--- config.mk ---
export PLATFORM = ihp-sg13g2
export DESIGN_NAME = hw4alu_result_fifo
export DESIGN_NICKNAME = d
export VERILOG_FILES = /design/src/rtl/hw4alu_pkg.sv /design/src/rtl/hw4alu_fifo_mem.sv /design/src/rtl/hw4alu_result_fifo.sv
export SDC_FILE = /design/constraint.sdc
export NUM_CORES = 1
export LEC_CHECK = 0
export ABC_AREA = 1
export BUFFER_PORTS_ARGS = -buffer_cell sg13g2_buf_2
export CORE_UTILIZATION = 62
export DETAILED_ROUTE_END_ITERATION = 8
export PLACE_DENSITY = 0.95
export SETUP_SLACK_MARGIN = 0.15
export SLEW_MARGIN = 20
export SYNTH_ARGS = -nofsm -noshare
export SYNTH_HDL_FRONTEND = slang
export SYNTH_SLANG_ARGS = --single-unit
export TNS_END_PERCENT = 5
--- constraint.sdc ---
create_clock -name clk -period 4.12 [get_ports clk]
set_input_delay 0.206 -clock clk [delete_from_list [all_inputs] [get_ports clk]]
set_output_delay 0.206 -clock clk [all_outputs]
set_load 0.02 [all_outputs]
--- src/rtl/hw4alu_pkg.sv ---
// rtl/hw4alu_pkg.sv - shared hw4alu widths, function codes and result entry type
package hw4alu_pkg;

  localparam int ALU_W = 8;

  localparam logic [2:0] F_ADD = 3'd0;
  localparam logic [2:0] F_SUB = 3'd1;
  localparam logic [2:0] F_AND = 3'd2;
  localparam logic [2:0] F_OR  = 3'd3;
  localparam logic [2:0] F_XOR = 3'd4;
  localparam logic [2:0] F_NOT = 3'd5;
  localparam logic [2:0] F_SHL = 3'd6;
  localparam logic [2:0] F_SHR = 3'd7;

  typedef struct packed {
    logic             cout;
    logic             zero;
    logic             neg;
    logic [ALU_W-1:0] data;
  } alu_result_t;

endpackage

--- src/rtl/hw4alu_fifo_mem.sv ---
// rtl/hw4alu_fifo_mem.sv - result entry storage, one write port, async read port
module hw4alu_fifo_mem
  import hw4alu_pkg::*;
#(
  parameter int DEPTH = 4,
  parameter int AW    = $clog2(DEPTH)
) (
  input  logic          clk,
  input  logic          we,
  input  logic [AW-1:0] waddr,
  input  alu_result_t   wdata,
  input  logic [AW-1:0] raddr,
  output alu_result_t   rdata
);

  alu_result_t mem [DEPTH];

  // Data is deliberately unreset; occupancy alone decides what is meaningful.
  always_ff @(posedge clk) begin
    if (we) mem[waddr] <= wdata;
  end

  assign rdata = mem[raddr];

endmodule

--- src/rtl/hw4alu_result_fifo.sv ---
// rtl/hw4alu_result_fifo.sv - ALU result capture FIFO with flags and running checksum
module hw4alu_result_fifo
  import hw4alu_pkg::*;
#(
  parameter int WIDTH = ALU_W,
  parameter int DEPTH = 4
) (
  input  logic                     clk,
  input  logic                     rst_n,
  input  logic                     in_valid,
  output logic                     in_ready,
  input  logic [WIDTH-1:0]         q,
  input  logic                     cout,
  output logic                     out_valid,
  input  logic                     out_ready,
  output logic [WIDTH-1:0]         out_data,
  output logic                     out_cout,
  output logic                     out_zero,
  output logic                     out_neg,
  output logic [$clog2(DEPTH):0]   count,
  input  logic                     csum_clr,
  output logic [15:0]              csum
);

  localparam int AW = $clog2(DEPTH);
  localparam int CW = AW + 1;

  logic [AW-1:0] wr_ptr, rd_ptr;
  logic          push, pop;
  logic [15:0]   contrib;
  alu_result_t   wr_entry, rd_entry;

  // Handshake depends on registered count only, never on out_ready.
  assign in_ready  = (count != CW'(DEPTH));
  assign out_valid = (count != '0);
  assign push      = in_valid && in_ready;
  assign pop       = out_valid && out_ready;

  always_comb begin
    wr_entry      = '0;
    wr_entry.cout = cout;
    wr_entry.zero = (q == '0);
    wr_entry.neg  = q[WIDTH-1];
    wr_entry.data = q;
  end

  assign contrib = 16'(q) + 16'(cout);

  hw4alu_fifo_mem #(
    .DEPTH (DEPTH),
    .AW    (AW)
  ) u_mem (
    .clk   (clk),
    .we    (push),
    .waddr (wr_ptr),
    .wdata (wr_entry),
    .raddr (rd_ptr),
    .rdata (rd_entry)
  );

  assign out_data = out_valid ? rd_entry.data : '0;
  assign out_cout = out_valid && rd_entry.cout;
  assign out_zero = out_valid && rd_entry.zero;
  assign out_neg  = out_valid && rd_entry.neg;

  always_ff @(posedge clk or negedge rst_n) begin
    if (!rst_n) begin
      wr_ptr <= '0;
      rd_ptr <= '0;
      count  <= '0;
    end else begin
      if (push) wr_ptr <= wr_ptr + 1'b1;
      if (pop)  rd_ptr <= rd_ptr + 1'b1;
      case ({push, pop})
        2'b10:   count <= count + 1'b1;
        2'b01:   count <= count - 1'b1;
        default: count <= count;
      endcase
    end
  end

  // A clear coinciding with a push restarts the sum at that push's contribution.
  always_ff @(posedge clk or negedge rst_n) begin
    if (!rst_n) begin
      csum <= '0;
    end else if (csum_clr) begin
      csum <= push ? contrib : 16'h0000;
    end else if (push) begin
      csum <= csum + contrib;
    end
  end

endmodule

After elaboration in Yosys (flattened, before gate mapping)

Memories as Yosys holds them, arrays and structs flattened.
Cells that the tools add are included.

Add/sub/neg operators: 6
Equality and inequality tests: 3
Muxes and demuxes: 7
Reduce and logical (&&, ||, !) cells: 9

Operator list:

| cell                                                               | number |
|---|---|
| 16-bit 2-to-1 mux                                                  | 2 |
| 16-bit by 9-bit adder with 16-bit output                           | 1 |
| 8-bit by 1-bit adder with 9-bit output                             | 1 |
| 9-bit 2-to-1 mux                                                   | 1 |
| 8-bit zero test                                                    | 1 |
| 8-bit 2-to-1 mux                                                   | 1 |
| 3-bit case mux with 2 select lines                                 | 1 |
| 1-bit logical AND                                                  | 5 |
| 2-bit by 1-bit adder with 2-bit output, second input constant      | 2 |
| 2-bit nonzero test                                                 | 2 |
| 3-bit by 1-bit adder with 3-bit output, second input constant      | 1 |
| 3-bit != test, second input constant                               | 1 |
| 3-bit nonzero test                                                 | 1 |
| 3-bit by 1-bit subtractor with 3-bit output, second input constant | 1 |
| 2-bit by 1-bit == test with 1-bit output, second input constant    | 1 |
| 2-bit == test, second input constant                               | 1 |
| 1-bit 2-to-1 mux                                                   | 2 |

Bits in registers: 23
Memory bits (writable): 44
Input port bits: 14
Output and inout port bits: 32
Logic and storage cells: 30
Memories: 1

Memory list:

| name      | words | bits a word | read ports | clocked after memory_dff | write ports | RTL line              | text |
|---|---|---|---|---|---|---|---|
| u_mem.mem | 4     | 11          | 1          | 0                        | 1           | hw4alu_fifo_mem.sv:16 | `alu_result_t mem [DEPTH];` |

Longest topological paths before layout

Gate-level depths: netlist of the first run.

Word-level depth: 4
Mapped depth: 16

By module

Synthesis of the first run repeated with hierarchy kept, for this count alone.

Cell total of the unflattened synthesis: 516
Area total of the unflattened synthesis: 7117.7 sq um

By module, submodules not included:

| module             | times used | cells an instance | area each (sq um) | seq. area each (sq um) |
|---|---|---|---|---|
| hw4alu_fifo_mem    | 1          | 306               | 4361.8            | 2155.5 |
| hw4alu_result_fifo | 1          | 210               | 2755.9            | 1126.7 |

Worst setup path after synthesis of the first run

OpenSTA, ideal clock, no wires.

Path type: input-to-reg
Start: input port q[1]
End: register csum[14]
Library setup time: 130 ps
Arrival: 1599 ps
Required time: 3990 ps
Setup slack: 2392 ps
Stages: 16
Path buffers: 0
Cell sequence: nand3_1 > nand2b_2 > nor2_2 > nand2_2 > nor2_2 > nand2_2 > xnor2_1 > inv_2 > nor2_2 > nor2_2 > nand4_1 > nand3_1 > nand4_1 > nor2b_1 > nor2_1 > nor3_1

Word-level cells in the longest chain between the ends: 4

RTL lines:

| what                                     | RTL line                 | text |
|---|---|---|
| start, declared                          | hw4alu_result_fifo.sv:12 | `input logic [WIDTH-1:0] q,` |
| 8-bit by 1-bit adder with 9-bit output   | hw4alu_result_fifo.sv:47 | `assign contrib = 16'(q) + 16'(cout);` |
| 16-bit by 9-bit adder with 16-bit output | hw4alu_result_fifo.sv:89 | `csum <= csum + contrib;` |
| 16-bit 2-to-1 mux                        | hw4alu_result_fifo.sv:88 | `end else if (push) begin` |
| 16-bit 2-to-1 mux                        | hw4alu_result_fifo.sv:86 | `end else if (csum_clr) begin` |
| end signal, assigned                     | hw4alu_result_fifo.sv:87 | `csum <= push ? contrib : 16'h0000;` |
| end signal, assigned                     | hw4alu_result_fifo.sv:89 |  |
| end, declared                            | hw4alu_result_fifo.sv:22 | `output logic [15:0] csum` |

No other way between the ends. The select of a mux whose other input is x is not followed.
A chain may end at the register's enable or synchronous reset.

Worst setup path in the final report of the first run

Start: register csum[0]
End: register csum[14]

Word-level cells in the longest chain between the ends: 3

RTL lines:

| what                                     | RTL line |
|---|---|
| 16-bit by 9-bit adder with 16-bit output | hw4alu_result_fifo.sv:89 |
| 16-bit 2-to-1 mux                        | hw4alu_result_fifo.sv:88 |
| 16-bit 2-to-1 mux                        | hw4alu_result_fifo.sv:86 |

No other way between the ends. The select of a mux whose other input is x is not followed.

==> results of run 1 <==
[worst register-to-register path, stage by stage, from the launching register on]
cell,delay (ps)
dfrbpq_1,200
nor2b_1,160
a21oi_1,130
o21ai_1,140
nand2_1,90
nand2_1,60
nand2_1,100
nand3_1,90
nand4_1,130
nand3_1,140
nand4_1,220
nor2b_1,130
nor2_1,60
nor3_1,80
[cell families after synthesis]
kind of cell | count (synthesis)
flip-flops | 63
AND/OR/NAND/NOR | 176
buffers and inverters | 67
other | 1
XOR/XNOR | 16
AO/OA/AOI/OAI | 95
multiplexers | 2
[report_power, final]
group	total [mW]	switching [mW]	internal (mW)
registers	1.25	0.0896	1.16
clock network	0.462	0.169	0.293
logic	0.818	0.506	0.312
total	2.53	0.765	1.76
[cells in the mapped netlist, drive strengths merged]
master	instances
a221oi	1
nand2b	24
nand3	21
and2	2
a21oi	39
buf	16
mux2	2
nor2	42
nand4	3
a22oi	6
tiehi	1
a21o	1
nor3	11
inv	51
nor2b	7
o21ai	48
xnor2	15
dfrbpq	63
nand2	65
xor2	1
nand3b	1
[flip-flops by register name, indices dropped and copies added, names as in the netlist]
name and count:
wr_ptr 2, csum 16, u_mem.mem 40, count 3
rd_ptr 2
[through the flow]
| step | hold WS, ps | power [mW] | utilization |
|---|---|---|---|
| finish | 55.30 | 2.530 | 0.7760 |
| global route | 41.62 | 2.660 | 0.7760 |
| CTS | 44.05 | 2.529 | 0.7760 |
| detailed placement | 280.5 | 2.057 | 0.7333 |
| global placement | 275.2 | 2.020 | 0.7333 |
| floorplan | 265.7 | 1.786 | - |
[worst max path at each step]
stage	start	to	cells after the start
floorplan	q[1]	csum[14]$_DFFE_PN0P_	16
global placement	q[0]	csum[15]$_DFFE_PN0P_	17
detailed placement	q[0]	csum[14]$_DFFE_PN0P_	17
CTS	csum[0]$_DFFE_PN0P_	csum[14]$_DFFE_PN0P_	13
global route	csum[0]$_DFFE_PN0P_	csum[14]$_DFFE_PN0P_	13
finish	csum[0]$_DFFE_PN0P_	csum[14]$_DFFE_PN0P_	13
[per-layer routing]
| metal | share of wire | up-vias |
|---|---|---|
| Metal1 | - | 1583 |
| Metal2 | 0.56 | 1339 |
| Metal3 | 0.40 | 100 |
| Metal4 | 0.040 | 3 |
| Metal5 | 0.0010 | - |
[layout by cell type, fill, tap and decap left out, types with 16 or more instances in the layout]
cell type,instances
nand2_1,63
dfrbpq_1,63
nand3_1,21
buf_8,16
inv_1,50
buf_2,45
nand2b_1,23
buf_1,22
tiehi,40
a21oi_1,39
nor2_1,37
o21ai_1,48
[area by class of cell]
cell class | instances | area share
Timing Repair Buffer | 67 | 0.07870
Clock buffer | 17 | 0.05431
Clock inverter | 1 | 0.0007543
Sequential cell | 63 | 0.4277
Multi-Input combinational cell | 289 | 0.3593
Tie cell | 40 | 0.04023
Inverter | 51 | 0.03897
==> impl_metrics.ini, run 1 <==
[sta]
final.setup.worst_slack_ps = 2248
drv_fanout = 1
period_share = 0.4543
clock_skews_ps = 4.487
rsz0062_at_grt = false
worst_slew_margin_rel = 0.7669
max_freq_mhz = 534.2
setup_viol = 0
period_minus_slack_ps = 1872
finalHoldViolCount = 0
timing.setup.tns_ps = 0
tightest_slew_ps = 584.4
drv_slew = 0

[run]
cap_violations = 0

[floorplan]
start_util = 0.6542
n_tap_cell = 0
die_width_um = 134.1
floorplan_die_area_um2 = 17970
fp-row-count = 25
floorplan.die.height_um = 134.1
ios = 46
core_area_um2 = 9299

[worst_setup_path]
timing.critical_path.cells = nor2b_1 -> a21oi_1 -> o21ai_1 -> nand2_1 -> nand2_1 -> nand2_1 -> nand3_1 -> nand4_1 -> nand3_1 -> nand4_1 -> nor2b_1 -> nor2_1 -> nor3_1
worstSetupStartpointType = flop
timing.critical_path.fanout_max = 5
worst_ep_required_ps = 4310
critical_path_slowest_stage_cell = nand4_1
cp_data_arrival_time_ps = 2070
worstSetupEndpointType = flop
crit-reg2reg-launch = csum[0]$_DFFE_PN0P_
worst_r2r_endpoint = csum[14]$_DFFE_PN0P_
cp.buffers_inverters = 0
cp_common_cell = nand2_1
ff2ff_setup_slack_ps = 2250
worst_r2r_path_depth = 13
worst_path_largest_cell_delay_ps = 220
crit_type = reg2reg
critPathTopFamily = simple AND/OR/NAND/NOR gates

[yosys]
synth_warn = 1
post-synth-top-area-cell = dfrbpq_1
number_of_unique_standard_cell_types_used_by_synthesis = 25
postSynthCellCount = 420
mappedNetlistArea_um2 = 6084
synth.ff_latch_count = 63
synthSimpleGateAreaFrac = 0.2371
synth_comb_area_leader = simple AND/OR/NAND/NOR gates
compound_gate_portion_of_the_synthesized_area = 0.1449
synthesized_area_fraction_occupied_by_xor_and_xnor_cells = 0.03818
synth_seq_area_share = 0.5073
post_synth.cell_area_avg_um2 = 14.48
post_synth_main_area_contributors = dfrbpq_1 (51%), nand2_1 (7.5%), o21ai_1 (7.2%)
yosys-mux-area-fraction = 0.005965
synth_top_area_frac = 0.5073

[global_routing]
globalRoute.busiestLayer = Metal2
grt.overflow.total = 0
gr-usage-metal2 = 0.2355
grt_antenna_before_repair = 0
grt.metal4_usage = 0.002616
grt_pass1_wl_um = 17830
via_count_of_the_first_global_routing_pass = 2981
global_route.usage.total = 0.08946
metal3_usage = 0.1323
grt_max_degree = 17

[min_path]
cells_on_worst_hold_path = 3
worst_hold_startpoint = q[7]
min_delay_worst_endpoint = u_mem.mem[2][8]$_DFFE_PP_
hold_class = in2reg

[clock_network]
clock-root-buffer = buf_4
numCtsBuffers = 17
cts.htree.levels = 4
cts_hold_buffers = 0
clock_latency_reported_for_the_late_side_of_the_worst_skew_pair_ps = 330
post_cts_resized = 0
clkTransAtPathRegs_ps = 30
clock-sinks = 63
maximum_root_to_sink_buffer_count = 2
cts.repair_timing.setup_buffer_count = 0
cts_tree = built

[cells_and_area]
final_std_cells_w_o_fill = 528
nets = 543
area_delta_synth_final_pct = 18.61
antenna_cells = 0
multi_input_area_um2 = 2593
seqCellArea_um2 = 3086
final_layout_size_suffix_gt1_frac = 0.1364
design_area_um2 = 7216
filler_cell_count = 368

[power_and_ir_drop]
cell_leakage_power_nw = 182.4
cellPowerDensity_nw_per_um2 = 350.6
max-vdd-ir-drop_mv = 3.966

[drt]
drt.antenna.violating_nets = 0
drt_first_pass_iters = 4
drt_iter0_drcs = 237
route.detailed.vias_per_inst = 5.729
wl_per_cell_um = 21.80
detail_route.drc_violations = 0
wl_metal4_um = 465
routed-via-count = 3025
drt_wl_total_um = 11510
routedLengthmetal2_um = 6410
metal3WireLength_um = 4623

[placement]
io_buffer_count = 45
routabilityCongestion = 0.4900
place_ws_ps = 1992
detailed_place.area_um2 = 6819
numPlacedInstances = 510
hpwl_um = 8573

[outcome]
status = finished, violations left
failed_checks = max-fanout violations
Note: power is estimated with default switching activity, not from simulation.
==> run 2, diff against run 1 <==
--- a/config.mk
+++ b/config.mk
@@ -5,11 +5,11 @@
 export SDC_FILE = /design/constraint.sdc
 export NUM_CORES = 1
 export LEC_CHECK = 0
-export ABC_AREA = 1
+export ABC_AREA = 0
 export BUFFER_PORTS_ARGS = -buffer_cell sg13g2_buf_2
-export CORE_UTILIZATION = 62
+export CORE_UTILIZATION = 59
 export DETAILED_ROUTE_END_ITERATION = 8
-export PLACE_DENSITY = 0.95
+export PLACE_DENSITY = 0.9
 export SETUP_SLACK_MARGIN = 0.15
 export SLEW_MARGIN = 20
 export SYNTH_ARGS = -nofsm -noshare
==> constraint.sdc (replaced) <==
create_clock -name clk -period 1.9 [get_ports clk]
set_input_delay 0.095 -clock clk [delete_from_list [all_inputs] [get_ports clk]]
set_output_delay 0.095 -clock clk [all_outputs]
set_load 0.02 [all_outputs]
==> run 2 against run 1 <==
  * The flow still finishes with violations (max-fanout violations)
  * Core utilization fell by 8.2 points
  * Clock power rose by 110%
  * Count of clock-buffer cells in the layout did not move
  * Routed wire length rose by 4.5%
  * Combinational power rose by 110%
  * Setup slack got worse by 2200 ps
  * Critical path depth fell by 2
  * First-iteration DRC count fell by 35%
  * Maximum frequency rose by 3.7%
  * Via count rose by 3.0%
  * Largest cell class is now multi-input combinational cells
==> impl_metrics.ini, run 2 <==
[outcome]
status = finished, violations left
failed_checks = max-fanout violations

[drt]
route.detailed.vias_per_inst = 6.168
detail_route.drc_violations = 0
wl_per_cell_um = 23.83
routed-via-count = 3115
drt_iter0_drcs = 154
drt.antenna.violating_nets = 0
drt_wl_total_um = 12030
drt_first_pass_iters = 4

[placement]
io_buffer_count = 45
hpwl_um = 9184
routabilityCongestion = 0.4632
numPlacedInstances = 473

[cells_and_area]
area_delta_synth_final_pct = 14.63
final_cell_mix = dfrbpq_1 (61), nand2_1 (48), buf_2 (47)
final_std_cells_w_o_fill = 505
antenna_cells = 0
number_of_flip_flops_under_the_largest_register_name = 40
layout_commonest_cell = dfrbpq_1
final_layout_size_suffix_gt1_frac = 0.1644
largest_registers = u_mem.mem (40), csum (16), count (3)
nets = 520
registers.top_by_ff_count = u_mem.mem
fraction_of_the_core_area_covered_by_cells_at_the_end_of_the_flow = 0.6938

[power_and_ir_drop]
max-vdd-ir-drop_mv = 4.421
cell_leakage_power_nw = 276.7
totalPowerFinal_mw = 5.471
cellPowerDensity_nw_per_um2 = 689.8

[clock_network]
clock-sinks = 63
cts.htree.levels = 4
numCtsBuffers = 17
clock-root-buffer = buf_4
maximum_root_to_sink_buffer_count = 2
clock_latency_reported_for_the_late_side_of_the_worst_skew_pair_ps = 330
cts_tree = built
clkTransAtPathRegs_ps = 30

[sta]
setup_viol = 0
period_minus_slack_ps = 1804
rsz0062_at_grt = true
max_freq_mhz = 554.3
drv_slew = 0
tightest_slew_ps = 333.5
finalHoldViolCount = 0
drv_fanout = 1
clock_skews_ps = 1.662
period_share = 0.9496
worst_slew_margin_rel = 0.8670
timing.setup.tns_ps = 0

[worst_setup_path]
timing.critical_path.from = csum[1]$_DFFE_PN0P_
cp_data_arrival_time_ps = 2010
worstSetupStartpointType = flop
worst_ep_required_ps = 2110
cp_common_cell = a21o_2
crit_type = reg2reg
cp.buffers_inverters = 1
crit-reg2reg-launch = csum[1]$_DFFE_PN0P_
critical_path_slowest_stage_cell = a221oi_1
worst_path_largest_cell_delay_ps = 240
timing.critical_path.fanout_max = 6
worstSetupEndpointType = flop
critPathTopFamily = compound AO/OA/AOI/OAI gates
timing.critical_path.cells = o21ai_1 -> a221oi_1 -> a21o_2 -> a21o_2 -> a22oi_1 -> or4_1 -> a21oi_2 -> nand3_1 -> buf_1 -> xor2_1 -> nor2_1

[yosys]
synth.ff_latch_count = 63
number_of_unique_standard_cell_types_used_by_synthesis = 41
synth_top_area_frac = 0.4461
post_synth_main_area_contributors = dfrbpq_1 (45%), mux2_1 (6.8%), mux4_1 (5.5%)
top_ff_cell_synth = dfrbpq_1
post_synth.cell_area_avg_um2 = 17.69
synth_seq_area_share = 0.4461
synth_warn = 1
synth.top_cells.by_count = dfrbpq_1 (63), nand2_1 (48), o21ai_1 (39), mux2_1 (26), nor2_1 (21)
post-synth-top-area-cell = dfrbpq_1
postSynthCellCount = 391
mappedNetlistArea_um2 = 6918
post-synth-top-count-cell = dfrbpq_1

[min_path]
hold_class = in2reg
worst_hold_startpoint = q[1]

[global_routing]
grt_antenna_before_repair = 0
grt_max_degree = 17
grt.overflow.total = 0
metal3_usage = 0.1196
globalRoute.busiestLayer = Metal2
gr-usage-metal2 = 0.2305
via_count_of_the_first_global_routing_pass = 3099
global_route.usage.total = 0.08431
grt.metal4_usage = 0
grt_pass1_wl_um = 19280

[floorplan]
floorplan.die.height_um = 143.3
start_util = 0.6052
die_width_um = 143.3
ios = 46
floorplan_die_area_um2 = 20530
fp-row-count = 28
n_tap_cell = 0
core_area_um2 = 11430

[run]
cap_violations = 0
## run 2: repair_timing
item                                    4_1_cts  5_1_grt
endpoints found under the setup margin        5        9
setup buffers                                 5        4
hold buffers                                  4        1
cloned                                        0        0
endpoints found under the hold margin         4        1
resized for setup                             3        1
pin swaps                                     5        6
## run 2: through the flow
| stage | hold WS, ps | cell area, um^2 | worst slack, ps |
|---|---|---|---|
| floorplan | 192.0 | 7201 | 176.7 |
| global placement | 268.0 | 7376 | 122.0 |
| detailed placement | 267.2 | 7376 | 59.19 |
| CTS | 0.2474 | 7880 | 151.7 |
| global route | 2.056 | 7931 | -20.45 |
| finish | 21.48 | 7931 | 95.76 |
## run 2: kinds of logic (layout without fill, tap and decap cells)
group,Yosys count,in the layout,synth area share
AND/OR/NAND/NOR,140,140,0.1760
AO/OA/AOI/OAI,74,74,0.1080
flip-flops,63,63,0.4461
buffers and inverters,46,121,0.07737
multiplexers,40,40,0.1348
XOR/XNOR,27,27,0.05665
other,1,40,0.001049
## run 2: layout make-up
cell class | count | area, um^2
clock buffers | 17 | 391.9
clock inverters | 1 | 5.443
fillers | 506 | 3500
inverters | 14 | 81.65
multi-input cells | 281 | 3295
flip-flops and latches | 63 | 3090
tie cells | 40 | 290.3
repair buffers | 89 | 776.6
## run 2: path summary, 6_finish.rpt
path	end	slack (ps)	depth (start not counted)
worst max-delay path	csum[13]$_DFFE_PN0P_	100	11
worst min-delay path	u_mem.mem[0][1]$_DFFE_PP_	20	2
worst max register to register	csum[13]$_DFFE_PN0P_	100	11
worst min register to register	u_mem.mem[3][9]$_DFFE_PP_	290	2
max in group asynchronous	csum[8]$_DFFE_PN0P_	1060	4
min in group asynchronous	csum[10]$_DFFE_PN0P_	290	2
## run 2: routing by layer
layer / routed length [um] / share of wire
Metal4: 388 / 0.032
Metal2: 6824 / 0.57
Metal5: 0 / 0
Metal3: 4822 / 0.40
## run 2: where the power goes
part           total, mW  switching (mW)  internal (mW)
clock              0.992           0.357          0.635
combinational       1.75           0.828          0.921
sequential          2.73           0.245           2.48
==> run 3, diff against run 2 <==
--- a/config.mk
+++ b/config.mk
@@ -7,12 +7,13 @@
 export LEC_CHECK = 0
 export ABC_AREA = 0
 export BUFFER_PORTS_ARGS = -buffer_cell sg13g2_buf_2
-export CORE_UTILIZATION = 59
+export CORE_UTILIZATION = 40
 export DETAILED_ROUTE_END_ITERATION = 8
-export PLACE_DENSITY = 0.9
+export PLACE_DENSITY = 0.67
 export SETUP_SLACK_MARGIN = 0.15
-export SLEW_MARGIN = 20
+export SLEW_MARGIN = 15
 export SYNTH_ARGS = -nofsm -noshare
 export SYNTH_HDL_FRONTEND = slang
+export SYNTH_HIERARCHICAL = 1
 export SYNTH_SLANG_ARGS = --single-unit
 export TNS_END_PERCENT = 5
==> run 3 against run 2 <==
  * The flow finishes with violations (max-fanout violations, negative setup slack)
  * Clock skew grew 4.3 ps
  * Register-to-register slack lost 100 ps
  * Synthesized cell count shrank 2.6%
  * First-iteration DRC count grew 23%
  * Critical path depth is the same
  * Hold slack is essentially flat
  * Count of clock-buffer cells in the layout grew 2
  * Core utilization shrank 19 points
  * Final cell count grew 6.7%
  * Largest cell class unchanged
  * Highest routed layer is now Metal5
==> impl_metrics.ini, run 3 <==
[cells_and_area]
registers.top_by_ff_count = u_mem/mem
fraction_of_the_core_area_covered_by_cells_at_the_end_of_the_flow = 0.5023
filler_cell_count = 988
final_cell_mix = dfrbpq_1 (65), buf_2 (53), mux2_1 (50)
design_area_um2 = 8553
antenna_cells = 0
largest_registers = u_mem/mem (44), csum (16), count (3)
layout_commonest_cell = dfrbpq_1
number_of_flip_flops_under_the_largest_register_name = 44
nets = 540
area_delta_synth_final_pct = 20.75
final_layout_size_suffix_gt1_frac = 0.1540

[outcome]
failed_checks = max-fanout violations, negative setup slack
status = finished, violations left

[yosys]
synth_seq_area_share = 0.4634
synth_top_area_frac = 0.4634
post_synth.cell_area_avg_um2 = 18.59
postSynthCellCount = 381
post-synth-top-area-cell = dfrbpq_1
top_ff_cell_synth = dfrbpq_1
post_synth_main_area_contributors = dfrbpq_1 (46%), mux2_1 (13%), mux4_1 (5.9%)
post-synth-top-count-cell = dfrbpq_1
synth.ff_latch_count = 67
number_of_unique_standard_cell_types_used_by_synthesis = 35
synth_warn = 4
synth.top_cells.by_count = dfrbpq_1 (67), mux2_1 (50), o21ai_1 (33), nand2_1 (25), a21oi_1 (23)
mappedNetlistArea_um2 = 7083

[drt]
detail_route.drc_violations = 0
routed-via-count = 3200
drt.antenna.violating_nets = 0
drt_iter0_drcs = 189
drt_first_pass_iters = 4
drt_wl_total_um = 13710
route.detailed.vias_per_inst = 5.937
wl_per_cell_um = 25.43

[sta]
drv_fanout = 1
drv_slew = 0
final.setup.worst_slack_ps = -7.556
clock_skews_ps = 5.986
rsz0062_at_grt = true
finalHoldViolCount = 0
period_minus_slack_ps = 1908
period_share = 1.004
tightest_slew_ps = 337.7
holdWs_ps = 21.82
setup_viol = 2
worst_slew_margin_rel = 0.8653
timing.setup.tns_ps = -8.061
max_freq_mhz = 524.2

[floorplan]
core_area_um2 = 17030
floorplan.die.height_um = 168.1
floorplan_die_area_um2 = 28250
ios = 46
n_tap_cell = 0
die_width_um = 168.1
fp-row-count = 34
start_util = 0.4160

[global_routing]
metal3_usage = 0.1042
grt_pass1_wl_um = 21870
global_route.usage.total = 0.06820
grt.metal4_usage = 0.0001615
globalRoute.busiestLayer = Metal2
via_count_of_the_first_global_routing_pass = 3312
gr-usage-metal2 = 0.1767
grt_max_degree = 17
grt_antenna_before_repair = 0
grt.overflow.total = 0

[placement]
routabilityCongestion = 0.4797
io_buffer_count = 45
place_ws_ps = -41.88
hpwl_um = 10420
detailed_place.area_um2 = 7922

[worst_setup_path]
crit_type = reg2reg
worstSetupEndpointType = flop
worstSetupStartpointType = flop
timing.critical_path.fanout_max = 6
worst_ep_required_ps = 2110
cp_data_arrival_time_ps = 2120

[clock_network]
maximum_root_to_sink_buffer_count = 2
clock-sinks = 67
clock_latency_reported_for_the_late_side_of_the_worst_skew_pair_ps = 330
numCtsBuffers = 17
clkTransAtPathRegs_ps = 40
cts_tree = built
cts.htree.levels = 4
clock-root-buffer = buf_4

[power_and_ir_drop]
cellPowerDensity_nw_per_um2 = 698.3
max-vdd-ir-drop_mv = 7.996
cell_leakage_power_nw = 573.7

[min_path]
hold_class = in2reg

[run]
cap_violations = 0
run 3: report_power, final:
| part | total, mW | switching, mW | internal [mW] |
|---|---|---|---|
| clock network | 1.10 | 0.430 | 0.666 |
| registers | 2.95 | 0.283 | 2.67 |
| logic | 1.92 | 0.858 | 1.07 |
run 3: cell families (layout without fill, tap and decap cells):
group | Yosys count | in the layout | share of synthesized area
xor+xnor | 19 | 19 | 0.03894
compound gates | 79 | 79 | 0.1121
flops | 67 | 67 | 0.4634
buf+inv | 40 | 155 | 0.04893
other cells | 1 | 44 | 0.001025
mux | 61 | 61 | 0.1873
simple gates | 114 | 114 | 0.1483
run 3: worst max-delay path, stage by stage, from the launching register on:
cell and delay [ps]:
dfrbpq_2 210, o21ai_1 100, a221oi_1 90, buf_2 110, nor4_1 180, nor4_1 120, a221oi_1 280, a21oi_1 180
nor2_1 160, mux2_1 200, a22oi_1 100, o21ai_1 70
run 3: final timing paths:
check                           cells past startpoint  slack [ps]                 startpoint                        end
max in group asynchronous                           4        1030                      rst_n        csum[2]$_DFFE_PN0P_
min in group asynchronous                           2         300                      rst_n       csum[11]$_DFFE_PN0P_
worst min-delay path                                3          20                   in_valid       count[1]$_DFFE_PN0P_
worst max register to register                     11          -8        csum[0]$_DFFE_PN0P_        csum[6]$_DFFE_PN0P_
worst max-delay path                               11          -8        csum[0]$_DFFE_PN0P_        csum[6]$_DFFE_PN0P_
worst min register to register                      1         320  u_mem/mem[0][3]$_DFFE_PP_  u_mem/mem[0][3]$_DFFE_PP_
run 3: through the flow:
stage / power, mW / instances
2_1_floorplan: 4.320 / 424
3_3_place_gp: 4.827 / 494
3_5_place_dp: 4.880 / 494
4_1_cts: 6.007 / 532
5_1_grt: 6.297 / 539
6_report: 5.973 / 539
run 3: repair_timing:
action,in CTS,in global routing
endpoints found under the hold margin,4,0
cloned,0,0
setup buffers,3,7
gates resized for setup,1,3
hold buffers,3,0
pin swaps,3,13
setup endpoints to repair,11,11
run 3: cell type report:
| type | count | area, um^2 | share of cell area |
|---|---|---|---|
| multi-input combinational | 273 | 3482 | 0.4071 |
| tie | 44 | 319.3 | 0.03734 |
| sequential | 67 | 3286 | 0.3842 |
| clock buffer | 19 | 406.4 | 0.04752 |
| timing repair buffer | 103 | 870.9 | 0.1018 |
| clock inverter | 13 | 70.76 | 0.008273 |
| inverter | 20 | 117.9 | 0.01379 |
run 3: layer usage:
layer	vias to the layer above	wire, um
Metal3	66	5766
Metal5	-	30
Metal4	4	304
Metal1	1696	-
Metal2	1434	7607
